**config.mk**
```make
export PLATFORM = ihp-sg13g2
export DESIGN_NAME = mem_port_arbiter
export DESIGN_NICKNAME = d
export VERILOG_FILES = /design/src/rtl/mem_port_arbiter.sv
export SDC_FILE = /design/constraint.sdc
export NUM_CORES = 1
export LEC_CHECK = 0
export BUFFER_PORTS_ARGS = -buffer_cell sg13g2_buf_2
export CORE_ASPECT_RATIO = 1.25
export CORE_MARGIN = 22
export CORE_UTILIZATION = 44
export CTS_CLUSTER_DIAMETER = 50
export DETAILED_ROUTE_END_ITERATION = 10
export PLACE_DENSITY = 0.82
export SYNTH_ARGS = -nofsm -noshare
export SYNTH_HDL_FRONTEND = slang
export SYNTH_SLANG_ARGS = --single-unit
```
**constraint.sdc**
```tcl
create_clock -name clk -period 1 [get_ports clk]
set_input_delay 0.2 -clock clk [delete_from_list [all_inputs] [get_ports clk]]
set_output_delay 0.2 -clock clk [all_outputs]
set_load 0.05 [all_outputs]
```
**src/rtl/mem_port_arbiter.sv**
```systemverilog
// Purpose: two-port arbiter/sequencer for the unified instruction/data memory of the multi-cycle core.
// Latency: request seen in IDLE at cycle 0 -> mem_en in cycle 1, ack in cycle MEM_LAT+2; period MEM_LAT+3.
// Backpressure: level requests held until ack; cpu_stall = cpu_req & ~cpu_ack holds the core's controller.
//
// Ports:
//   clk, rst (async active-low)
//   cpu_req/cpu_we/cpu_addr/cpu_wdata -> cpu_rdata/cpu_ack/cpu_stall   core port
//   dma_req/dma_we/dma_addr/dma_wdata -> dma_rdata/dma_ack             secondary requester
//   mem_en/mem_we/mem_addr/mem_wdata (registered), mem_rdata           memory port
// Build option: define ARB_ROUND_ROBIN_EN for alternating grants on contention;
// otherwise the core has fixed priority over DMA.
module mem_port_arbiter #(
  parameter int ADDR_W  = 32,
  parameter int DATA_W  = 32,
  parameter int MEM_LAT = 2
) (
  input  logic              clk,
  input  logic              rst,
  input  logic              cpu_req,
  input  logic              cpu_we,
  input  logic [ADDR_W-1:0] cpu_addr,
  input  logic [DATA_W-1:0] cpu_wdata,
  output logic [DATA_W-1:0] cpu_rdata,
  output logic              cpu_ack,
  output logic              cpu_stall,
  input  logic              dma_req,
  input  logic              dma_we,
  input  logic [ADDR_W-1:0] dma_addr,
  input  logic [DATA_W-1:0] dma_wdata,
  output logic [DATA_W-1:0] dma_rdata,
  output logic              dma_ack,
  output logic              mem_en,
  output logic              mem_we,
  output logic [ADDR_W-1:0] mem_addr,
  output logic [DATA_W-1:0] mem_wdata,
  input  logic [DATA_W-1:0] mem_rdata
);

  localparam int CNT_W = $clog2(MEM_LAT + 1);

  typedef enum logic [1:0] {
    S_IDLE,
    S_ISSUE,
    S_WAIT,
    S_RESP
  } state_t;

  state_t              state_q, state_d;
  logic                owner_dma_q, owner_dma_d;  // 1 = DMA owns the transaction
  logic                we_q, we_d;
  logic [CNT_W-1:0]    cnt_q, cnt_d;
  logic                mem_en_q, mem_en_d;
  logic                mem_we_q, mem_we_d;
  logic [ADDR_W-1:0]   mem_addr_q, mem_addr_d;
  logic [DATA_W-1:0]   mem_wdata_q, mem_wdata_d;
  logic                cpu_ack_q, cpu_ack_d;
  logic                dma_ack_q, dma_ack_d;
  logic [DATA_W-1:0]   cpu_rdata_q, cpu_rdata_d;
  logic [DATA_W-1:0]   dma_rdata_q, dma_rdata_d;
  logic                grant_dma;

`ifdef ARB_ROUND_ROBIN_EN
  logic                last_dma_q, last_dma_d;

  // On contention, favour whoever was not granted last; a lone request always wins.
  assign grant_dma = dma_req & (~cpu_req | ~last_dma_q);
`else
  // Fixed priority: DMA only gets an IDLE cycle in which the core is not asking.
  assign grant_dma = dma_req & ~cpu_req;
`endif

  always_comb begin
    state_d     = state_q;
    owner_dma_d = owner_dma_q;
    we_d        = we_q;
    cnt_d       = cnt_q;
    mem_en_d    = 1'b0;
    mem_we_d    = 1'b0;
    mem_addr_d  = mem_addr_q;
    mem_wdata_d = mem_wdata_q;
    cpu_ack_d   = 1'b0;
    dma_ack_d   = 1'b0;
    cpu_rdata_d = cpu_rdata_q;
    dma_rdata_d = dma_rdata_q;
`ifdef ARB_ROUND_ROBIN_EN
    last_dma_d  = last_dma_q;
`endif

    unique case (state_q)
      S_IDLE: begin
        if (cpu_req || dma_req) begin
          // Attributes are captured here only; the memory strobe is registered
          // so it appears exactly in the ISSUE cycle.
          owner_dma_d = grant_dma;
          we_d        = grant_dma ? dma_we    : cpu_we;
          mem_addr_d  = grant_dma ? dma_addr  : cpu_addr;
          mem_wdata_d = grant_dma ? dma_wdata : cpu_wdata;
          mem_en_d    = 1'b1;
          mem_we_d    = grant_dma ? dma_we    : cpu_we;
`ifdef ARB_ROUND_ROBIN_EN
          last_dma_d  = grant_dma;
`endif
          state_d     = S_ISSUE;
        end
      end
      S_ISSUE: begin
        cnt_d   = CNT_W'(MEM_LAT);
        state_d = S_WAIT;
      end
      S_WAIT: begin
        cnt_d = cnt_q - CNT_W'(1);
        // Counter hitting zero marks the cycle in which mem_rdata is valid.
        if (cnt_d == '0) begin
          if (!we_q) begin
            if (owner_dma_q) dma_rdata_d = mem_rdata;
            else             cpu_rdata_d = mem_rdata;
          end
          if (owner_dma_q) dma_ack_d = 1'b1;
          else             cpu_ack_d = 1'b1;
          state_d = S_RESP;
        end
      end
      S_RESP: begin
        // No arbitration here, so a still-high request cannot be re-granted
        // against the ack it is just receiving.
        state_d = S_IDLE;
      end
      default: state_d = S_IDLE;
    endcase
  end

  always_ff @(posedge clk or negedge rst) begin
    if (!rst) begin
      state_q     <= S_IDLE;
      owner_dma_q <= 1'b0;
      we_q        <= 1'b0;
      cnt_q       <= '0;
      mem_en_q    <= 1'b0;
      mem_we_q    <= 1'b0;
      mem_addr_q  <= '0;
      mem_wdata_q <= '0;
      cpu_ack_q   <= 1'b0;
      dma_ack_q   <= 1'b0;
      cpu_rdata_q <= '0;
      dma_rdata_q <= '0;
`ifdef ARB_ROUND_ROBIN_EN
      last_dma_q  <= 1'b1;
`endif
    end else begin
      state_q     <= state_d;
      owner_dma_q <= owner_dma_d;
      we_q        <= we_d;
      cnt_q       <= cnt_d;
      mem_en_q    <= mem_en_d;
      mem_we_q    <= mem_we_d;
      mem_addr_q  <= mem_addr_d;
      mem_wdata_q <= mem_wdata_d;
      cpu_ack_q   <= cpu_ack_d;
      dma_ack_q   <= dma_ack_d;
      cpu_rdata_q <= cpu_rdata_d;
      dma_rdata_q <= dma_rdata_d;
`ifdef ARB_ROUND_ROBIN_EN
      last_dma_q  <= last_dma_d;
`endif
    end
  end

  assign mem_en    = mem_en_q;
  assign mem_we    = mem_we_q;
  assign mem_addr  = mem_addr_q;
  assign mem_wdata = mem_wdata_q;
  assign cpu_ack   = cpu_ack_q;
  assign dma_ack   = dma_ack_q;
  assign cpu_rdata = cpu_rdata_q;
  assign dma_rdata = dma_rdata_q;
  assign cpu_stall = cpu_req & ~cpu_ack_q;

endmodule

```
==> flow_summary_export.csv, run 1 <==
group,metric,value,unit
route,antenna_left,0,
logic_synthesis,yosysWarnings,1,
floorplan,taps,0,
placement,portBuffers,298,
clock_network,numCtsBuffers,49,
critical_path,crit_required,1.24,ns
critical_path,start_kind,"flop",
clock_network,clk_latency,0.37,ns
critical_path,cp-end-kind,"flop",
route,wire_per_inst,36.9,um
critical_path,arrival,1.26,ns
sta,holdWs,0.0415,ns
route,drc,0,
route,finalWirelength,29.8,mm
layout,area_growth_syn_to_layout,47.0,%
floorplan,die_width,185,um
layout,final_util,0.659,
critical_path,rr_worst_depth,5,
logic_synthesis,ys_ff_latch,138,
min_path,hold_depth,2,
pwr,leakagePower,702,nW
layout,drive_gt1_frac,0.497,
route,vias,4656,
placement,dp_hpwl,22.8,mm
logic_synthesis,ys_types,20,
sta,finalHoldViolCount,0,
floorplan,start_util,0.448,
floorplan,core,0.0245,mm2
floorplan,die_y,221,um
min_path,whs_endpoint,"cpu_rdata[3]",
logic_synthesis,synth_nets,554,
layout,layout_commonest_cell,"buf_2",
grt,grt_max_degree,17,
sta,setup_ws,-0.0161,ns
logic_synthesis,syn-cell-area,0.0110,mm2
grt,antenna_found_initial,0,
logic_synthesis,avgSynthCellArea,28.4,um2
floorplan,rows,46,
floorplan,num_io_pins,299,
layout,fin_area,0.0162,mm2
critical_path,worstReg2RegStart,"state_q[1]",
logic_synthesis,synthCells,388,
grt,grt-ovfl-total,0,
sta,fin_setup_tns,-0.0161,ns
sta,drv_fanout,1,
critical_path,crit_type,"flop to flop",
route,drtIter0Drc,227,
clock_network,cts_max_level,5,
clock_network,cts_buffer_depth,3,
placement,place_congestion,0.643,
critical_path,path_max_fanout,7,
layout,antenna_cells,0,
clock_network,cts_sinks,138,
pwr,irDropWorstVdd,14.3,mV
grt,track_usage,0.0935,
sta,tightest_slew,0.247,ns
critical_path,r2r-end,"dma_rdata[7]",
critical_path,r2r_setup_slack,-0.02,ns
pwr,p_per_area,1840,mW/mm2
clock_network,cts_tree,"built",
outcome,violations,"max-fanout violations, negative setup slack",
clock_network,clockRootBuffer,"buf_8",
min_path,hp-start,"mem_rdata[3]",
placement,placed_area,0.0144,mm2
floorplan,die_area,0.0409,mm2
sta,fmax,984,MHz
clock_network,clk_pin_slew,0.03,ns
sta,period_share,1.02,
sta,slew_viol_final,0,
layout,final_nets,965,
outcome,status,"complete, but fails checks",
pwr,total_power,0.0297,W
grt,grt_pass1_vias,5064,
sta,skew,0.0182,ns
sta,period_needed,1.02,ns
job,max_cap_violations,0,
sta,relSlewSlack,0.902,
grt,grt_pass1_wl,41.7,mm
layout,final_cell_mix,"buf_2, mux2_1, dfrbpq_1",
logic_synthesis,synth_sequential_area_ratio,0.615,
sta,rsz0062_at_grt,"true",
route,dr.pass1.iters,4,
route,vias_per_cell,5.77,
min_path,min_path_type,"primary input to flop",
sta,setup_viol,1,
stage by stage:
stage	setup slack, ns	std cells
2_1_floorplan	0.0357	388
3_3_place_gp	-0.0660	736
3_5_place_dp	-0.117	736
4_1_cts	0.00253	797
5_1_grt	-0.0576	807
6_report	-0.0161	807
repair_timing:
item,4_1_cts,5_1_grt
pin swaps,0,2
hold buffers,0,8
hold endpoints to repair,0,12
resized for setup,8,12
setup buffers,2,2
endpoints found under the setup margin,122,51
routing by layer:
metal / global-route usage / vias up / routed length, um
Metal5: 0 / - / 15
Metal4: 0.00176 / 4 / 689
Metal3: 0.146 / 91 / 13000
Metal2: 0.237 / 2230 / 16100
Metal1: - / 2331 / -
flip-flops by register name, indices dropped and copies added (netlist names):
name         count
cpu_ack          1
mem_we           1
mem_en           1
state_q          2
cnt_q            2
dma_ack          1
cpu_rdata       32
dma_rdata       32
mem_wdata       32
mem_addr        32
we_q             1
owner_dma_q      1
critical path: stages, from the launching register on:
cell      delay (ns)
dfrbpq_2        0.20
nor2b_2         0.13
nand4_1         0.14
buf_4           0.14
buf_1           0.13
mux2_1          0.17
kinds of logic after synthesis:
kind of cell | Yosys count | synth area share
xor gates and xnor gates | 1 | 0.00132
AOI/OAI and AO/OA | 5 | 0.00461
DFF | 138 | 0.615
buffers and inverters | 30 | 0.0432
muxes | 193 | 0.318
and+or+nand+nor | 21 | 0.0180
Yosys cell counts:
cell type  number  area [um2]
nor2b_1         4        36.3
dfrbpq_1      138        6760
or2_1           1        9.07
and2_1          1        9.07
nor2_1          3        21.8
buf_2           1        9.07
nor2b_2         2        25.4
a22oi_1         3        32.5
nand2_1         2        14.5
buf_4          14         203
buf_8          10         236
nand3_1         1        9.07
inv_1           5        27.2
xor2_1          1        14.5
nor2_2          1        10.9
nand4_1         2        21.8
nand3b_1        1        12.7
mux2_1        193        3500
o21ai_1         2        18.1
nand2b_1        3        27.2
how the worst max path moves through the flow:
| stage | from | end | cells after the start |
|---|---|---|---|
| 4_1_cts | cnt_q[0] | dma_rdata[1] | 5 |
| 5_1_grt | cnt_q[0] | dma_rdata[7] | 5 |
| 6_report | state_q[1] | dma_rdata[7] | 5 |
| 3_5_place_dp | state_q[1] | dma_rdata[28] | 5 |
| 2_1_floorplan | state_q[1] | mem_wdata[10] | 7 |
| 3_3_place_gp | dma_req | mem_addr[9] | 7 |
layout make-up:
class,count,area (um2)
Multi-Input combinational cell,220,3770
Timing Repair Buffer,385,4050
Fill cell,1040,8370
Inverter,5,27.2
Clock inverter,10,54.4
Sequential cell,138,6760
Clock buffer,49,1500
power by group:
part | switching, W | internal, W
Clock | 0.00205 | 0.00477
Sequential | 0.00104 | 0.0112
Combinational | 0.00652 | 0.00412
Total | 0.00961 | 0.0201
Power figures use the tool's default switching activity.
==> inputs of run 2 (changes only) <==
REMOVE_ABC_BUFFERS = 1   (was unset)
==> flow_summary_export.csv, run 2 (synthesis results as in run 1) <==
group,metric,value,unit
clock_network,cts_max_level,5,
grt,grt_pass1_vias,5080,
critical_path,path_max_fanout,2,
floorplan,die_area,0.0409,mm2
sta,holdWs,0.0353,ns
clock_network,cts_sinks,138,
critical_path,cp-end-kind,"primary output",
route,dr.pass1.iters,4,
floorplan,die_y,221,um
route,drc,0,
min_path,whs_endpoint,"dma_rdata[23]",
critical_path,max_stage_delay,0.18,ns
critical_path,path_delay_family,"flip-flops",
sta,fin_setup_tns,0,ns
layout,area_growth_syn_to_layout,47.1,%
grt,grt_max_degree,17,
sta,period_share,0.971,
outcome,status,"complete, but fails checks",
job,max_cap_violations,0,
critical_path,worstReg2RegStart,"state_q[1]",
floorplan,rows,46,
pwr,p_per_area,1840,mW/mm2
critical_path,r2r-end,"cpu_rdata[2]",
placement,place_congestion,0.626,
pwr,leakagePower,705,nW
placement,dp_cells,739,
placement,dp_hpwl,23.3,mm
pwr,irDropWorstVdd,23.0,mV
sta,period_needed,0.971,ns
clock_network,clk_latency,0.37,ns
floorplan,num_io_pins,299,
route,vias,4590,
clock_network,clk_pin_slew,0.03,ns
critical_path,crit_required,0.80,ns
sta,rsz0062_at_grt,"true",
route,antenna_left,0,
sta,setup_viol,0,
floorplan,core,0.0245,mm2
clock_network,numCtsBuffers,49,
placement,portBuffers,298,
floorplan,start_util,0.448,
grt,grt-ovfl-total,0,
layout,final_util,0.659,
critical_path,arrival,0.77,ns
layout,antenna_cells,0,
layout,fin_cells,806,
floorplan,taps,0,
critical_path,cpMaxStageDelayCell,"dfrbpq_1",
clock_network,cts_buffer_depth,3,
min_path,min_path_type,"primary input to flop",
floorplan,die_width,185,um
sta,slew_viol_final,0,
sta,drv_fanout,1,
critical_path,start_kind,"flop",
critical_path,cp_cell_sequence,"nor2b_1 > buf_4",
min_path,hold_depth,2,
grt,antenna_found_initial,0,
clock_network,hold_buffers,0,
sta,fmax,1030,MHz
critical_path,rr_worst_depth,5,
grt,track_usage,0.0964,
critical_path,r2r_setup_slack,0.05,ns
sta,skew,0.00857,ns
layout,drive_gt1_frac,0.509,
min_path,hp-start,"mem_rdata[23]",
critical_path,crit_type,"flop to primary output",
grt,grt_pass1_wl,42.7,mm
route,vias_per_cell,5.69,
clock_network,clockRootBuffer,"buf_8",
route,wire_per_inst,37.3,um
route,finalWirelength,30.0,mm
layout,final_nets,964,
outcome,violations,"max-fanout violations",
sta,finalHoldViolCount,0,
sta,relSlewSlack,0.909,
sta,tightest_slew,0.229,ns
layout,fill_cells,1025,
critical_path,path_buf_inv,1,
layout,layout_commonest_cell,"buf_2",
route,drtIter0Drc,201,
layout,seqCellArea,0.00676,mm2
clock_network,cts_tree,"built",
layout,final_cell_mix,"buf_2, mux2_1, dfrbpq_1",
layout,multiInputGateArea,0.00377,mm2
==> run 2: cell types whose count changed in the layout (fill, tap and decap cells not counted) <==
cell / change
dlygate4sd3_1: -8
buf_16: -1
buf_4: -2
buf_1: -2
buf_8: +8
buf_2: +4
==> run 2: where the power goes <==
part,switching [W],internal (W),total (W)
clock network,0.00202,0.00476,0.00679
registers,0.00101,0.0112,0.0123
logic,0.00658,0.00419,0.0108
total,0.00962,0.0202,0.0298
==> run 2: how the worst max path moves through the flow <==
stage / slack (ns) / end / from / depth (start not counted)
5_1_grt: -0.04 / cpu_stall / cpu_ack / 2
3_3_place_gp: -0.15 / mem_addr[11] / dma_req / 7
3_5_place_dp: -0.39 / mem_wdata[21] / dma_req / 8
2_1_floorplan: -1.83 / mem_addr[0] / dma_req / 3
6_report: 0.03 / cpu_stall / cpu_ack / 2
4_1_cts: 0.003 / dma_rdata[24] / state_q[1] / 5
==> run 2: timing repair <==
item                       CTS  global route
setup buffers                0             8
gates resized for setup     12            12
pin swaps                    0             1
setup endpoints to repair   44            74
==> run 2: final cells by class <==
cell class	count	share of cell area
clock buffer	49	0.0930
clock inverter	10	0.00336
inverter	5	0.00168
multi-input combinational	220	0.233
sequential	138	0.418
timing repair buffer	384	0.251
==> run 2: metrics by stage <==
step | cell area, um2 | power (W) | setup slack (ns)
2_1_floorplan | 10600 | 0.0190 | -1.83
3_3_place_gp | 14400 | 0.0225 | -0.148
3_5_place_dp | 14400 | 0.0228 | -0.394
4_1_cts | 16000 | 0.0298 | 0.00308
5_1_grt | 16200 | 0.0308 | -0.0415
6_report | 16200 | 0.0298 | 0.0285
==> run 2: layer usage <==
layer   global-route usage  up-vias  wire length, um
Metal4             0.00297        0              525
Metal5                   0        -                0
Metal3               0.151       65            13600
Metal2               0.242     2181            15900
Metal1                   -     2344                -
==> inputs of run 3 (changes only) <==
ABC_AREA = 1   (was unset)
CORE_UTILIZATION = 45   (was 44)
==> flow_summary_export.csv, run 3 <==
group,metric,value,unit
logic_synthesis,synthCells,742,
critical_path,max_stage_delay,0.18,ns
logic_synthesis,avgSynthCellArea,16.0,um2
floorplan,die_y,226,um
sta,relSlewSlack,0.903,
critical_path,cpMaxStageDelayCell,"dfrbpq_2",
route,dr.pass1.iters,5,
layout,final_nets,1393,
critical_path,start_kind,"flop",
pwr,total_power,0.0300,W
pwr,irDropWorstVdd,30.6,mV
logic_synthesis,yosysWarnings,1,
sta,setup_viol,2,
logic_synthesis,ys_ff_latch,138,
critical_path,cp_cell_sequence,"inv_1 > nand2_2 > nor2_2 > nand3_1 > buf_4 > buf_2 > nand2_1 > nand2_1",
route,drc,0,
layout,antenna_cells,0,
grt,grt_max_degree,17,
sta,period_needed,1.02,ns
critical_path,crit_type,"flop to flop",
logic_synthesis,synth.area.top_cells,"dfrbpq_1, nand2_1, nor2_1, nand4_1, a21oi_1",
grt,grt_pass1_wl,53.5,mm
clock_network,cts_buffer_depth,3,
critical_path,critPathMostFrequentCell,"nand2_1",
logic_synthesis,syn-cell-area,0.0119,mm2
layout,final_util,0.718,
clock_network,clockRootBuffer,"buf_8",
sta,setup_ws,-0.0231,ns
route,finalWirelength,37.3,mm
grt,track_usage,0.113,
pwr,p_per_area,1620,mW/mm2
route,vias,7102,
sta,rsz0062_at_grt,"true",
sta,period_share,1.02,
layout,drive_gt1_frac,0.399,
grt,grt-ovfl-total,0,
placement,pre_cts_slack,-0.0561,ns
logic_synthesis,synth_most_common_cell,"nand2_1",
layout,area_growth_syn_to_layout,55.9,%
clock_network,cts_max_level,5,
floorplan,rows,47,
min_path,min_path_type,"primary input to flop",
placement,place_congestion,0.648,
clock_network,clk_pin_slew,0.02,ns
grt,grt_pass1_vias,6935,
sta,fin_setup_tns,-0.0277,ns
critical_path,r2r_setup_slack,-0.02,ns
clock_network,cts_sinks,138,
route,antenna_left,0,
pwr,leakagePower,659,nW
layout,layout_commonest_cell,"buf_2",
grt,antenna_found_initial,0,
floorplan,taps,0,
sta,tightest_slew,0.244,ns
route,drtIter0Drc,465,
route,vias_per_cell,5.75,
clock_network,clk_latency,0.37,ns
floorplan,die_width,189,um
critical_path,crit_required,1.23,ns
logic_synthesis,ys.flop_type,"dfrbpq_1",
clock_network,numCtsBuffers,49,
sta,skew,0.00682,ns
placement,portBuffers,298,
critical_path,arrival,1.25,ns
clock_network,cts_tree,"built",
floorplan,num_io_pins,299,
logic_synthesis,yosysTopAreaCell,"dfrbpq_1",
logic_synthesis,synth_sequential_area_ratio,0.570,
sta,finalHoldViolCount,0,
outcome,status,"complete, but fails checks",
floorplan,start_util,0.460,
logic_synthesis,synth_common_cells,"nand2_1, dfrbpq_1, nor2_1",
sta,drv_fanout,1,
outcome,violations,"max-fanout violations, negative setup slack",
job,max_cap_violations,0,
sta,slew_viol_final,0,
floorplan,core,0.0258,mm2
critical_path,cp-end-kind,"flop",
placement,dp_hpwl,27.9,mm
layout,final_cell_mix,"buf_2, nand2_1, dfrbpq_1",
floorplan,die_area,0.0427,mm2
logic_synthesis,ys_types,18,
route,wire_per_inst,30.2,um
logic_synthesis,synth_top_area_share,0.570,
critical_path,path_max_fanout,8,
sta,fmax,977,MHz
==> run 3: cell count changes after synthesis, sizes merged, moves of 2 or more <==
cell,previous run,this run
a21oi,0,65
a22oi,3,0
buf,25,58
inv,5,8
mux2,193,0
nand2,2,198
nand2b,3,6
nand3,1,3
nand4,2,64
nor2,4,133
nor2b,6,64
nor3,0,3
==> run 3: logic make-up after synthesis <==
| logic type | Yosys count | synth area share |
|---|---|---|
| DFF | 138 | 0.570 |
| AOI/OAI and AO/OA | 67 | 0.0513 |
| buffers and inverters | 66 | 0.0586 |
| and+or+nand+nor | 471 | 0.320 |
==> run 3: worst paths after layout <==
check,from,to,cells past startpoint
worst min register to register,cnt_q[1],cnt_q[1],1
worst max register to register,cnt_q[1],cpu_rdata[14],8
worst min-delay path,dma_addr[13],mem_addr[13],3
worst max-delay path,cnt_q[1],cpu_rdata[14],8
min in group asynchronous,rst,cpu_rdata[11],1
max in group asynchronous,rst,mem_addr[15],3
==> run 3: what timing repair did <==
item / in CTS / in global routing
hold endpoints to repair: 36 / 6
endpoints found under the setup margin: 7 / 107
setup buffers: 0 / 4
hold buffers: 35 / 6
pin swaps: 0 / 8
gates resized for setup: 4 / 90
cloned: 0 / 0
==> run 3: metal layers <==
metal | track usage | wire (um)
Metal3 | 0.178 | 16800
Metal5 | 0 | 17
Metal2 | 0.285 | 18700
Metal4 | 0.00126 | 1810
==> run 3: worst max-delay path, delay by kind of cell (launching register included) <==
| kind | cells | cell delay (ns) |
|---|---|---|
| flip-flops | 1 | 0.18 |
| buffers and inverters | 3 | 0.26 |
| AND/OR/NAND/NOR | 5 | 0.45 |
==> run 3: layout make-up <==
cell class / count / area [um2]
timing repair buffer: 492 / 5530
clock buffer: 49 / 1500
clock inverter: 10 / 54.4
multi-input combinational: 538 / 4580
sequential: 138 / 6770
fill: 1044 / 7260
inverter: 8 / 54.4
==> run 3: power breakdown <==
group          switching, W  internal (W)  total (W)
combinational       0.00763       0.00368     0.0113
clock               0.00205       0.00477    0.00681
sequential          0.00101        0.0109     0.0119
==> run 3: metrics by stage <==
stage / instance area [um2] / hold WS, ns / std cells
after floorplan: 11200 / 0.262 / 684
after global placement: 15700 / 0.274 / 1131
after detailed placement: 15700 / 0.279 / 1131
after CTS: 17900 / 0.000126 / 1225
after global routing: 18500 / 0.000552 / 1235
final: 18500 / 0.0172 / 1235
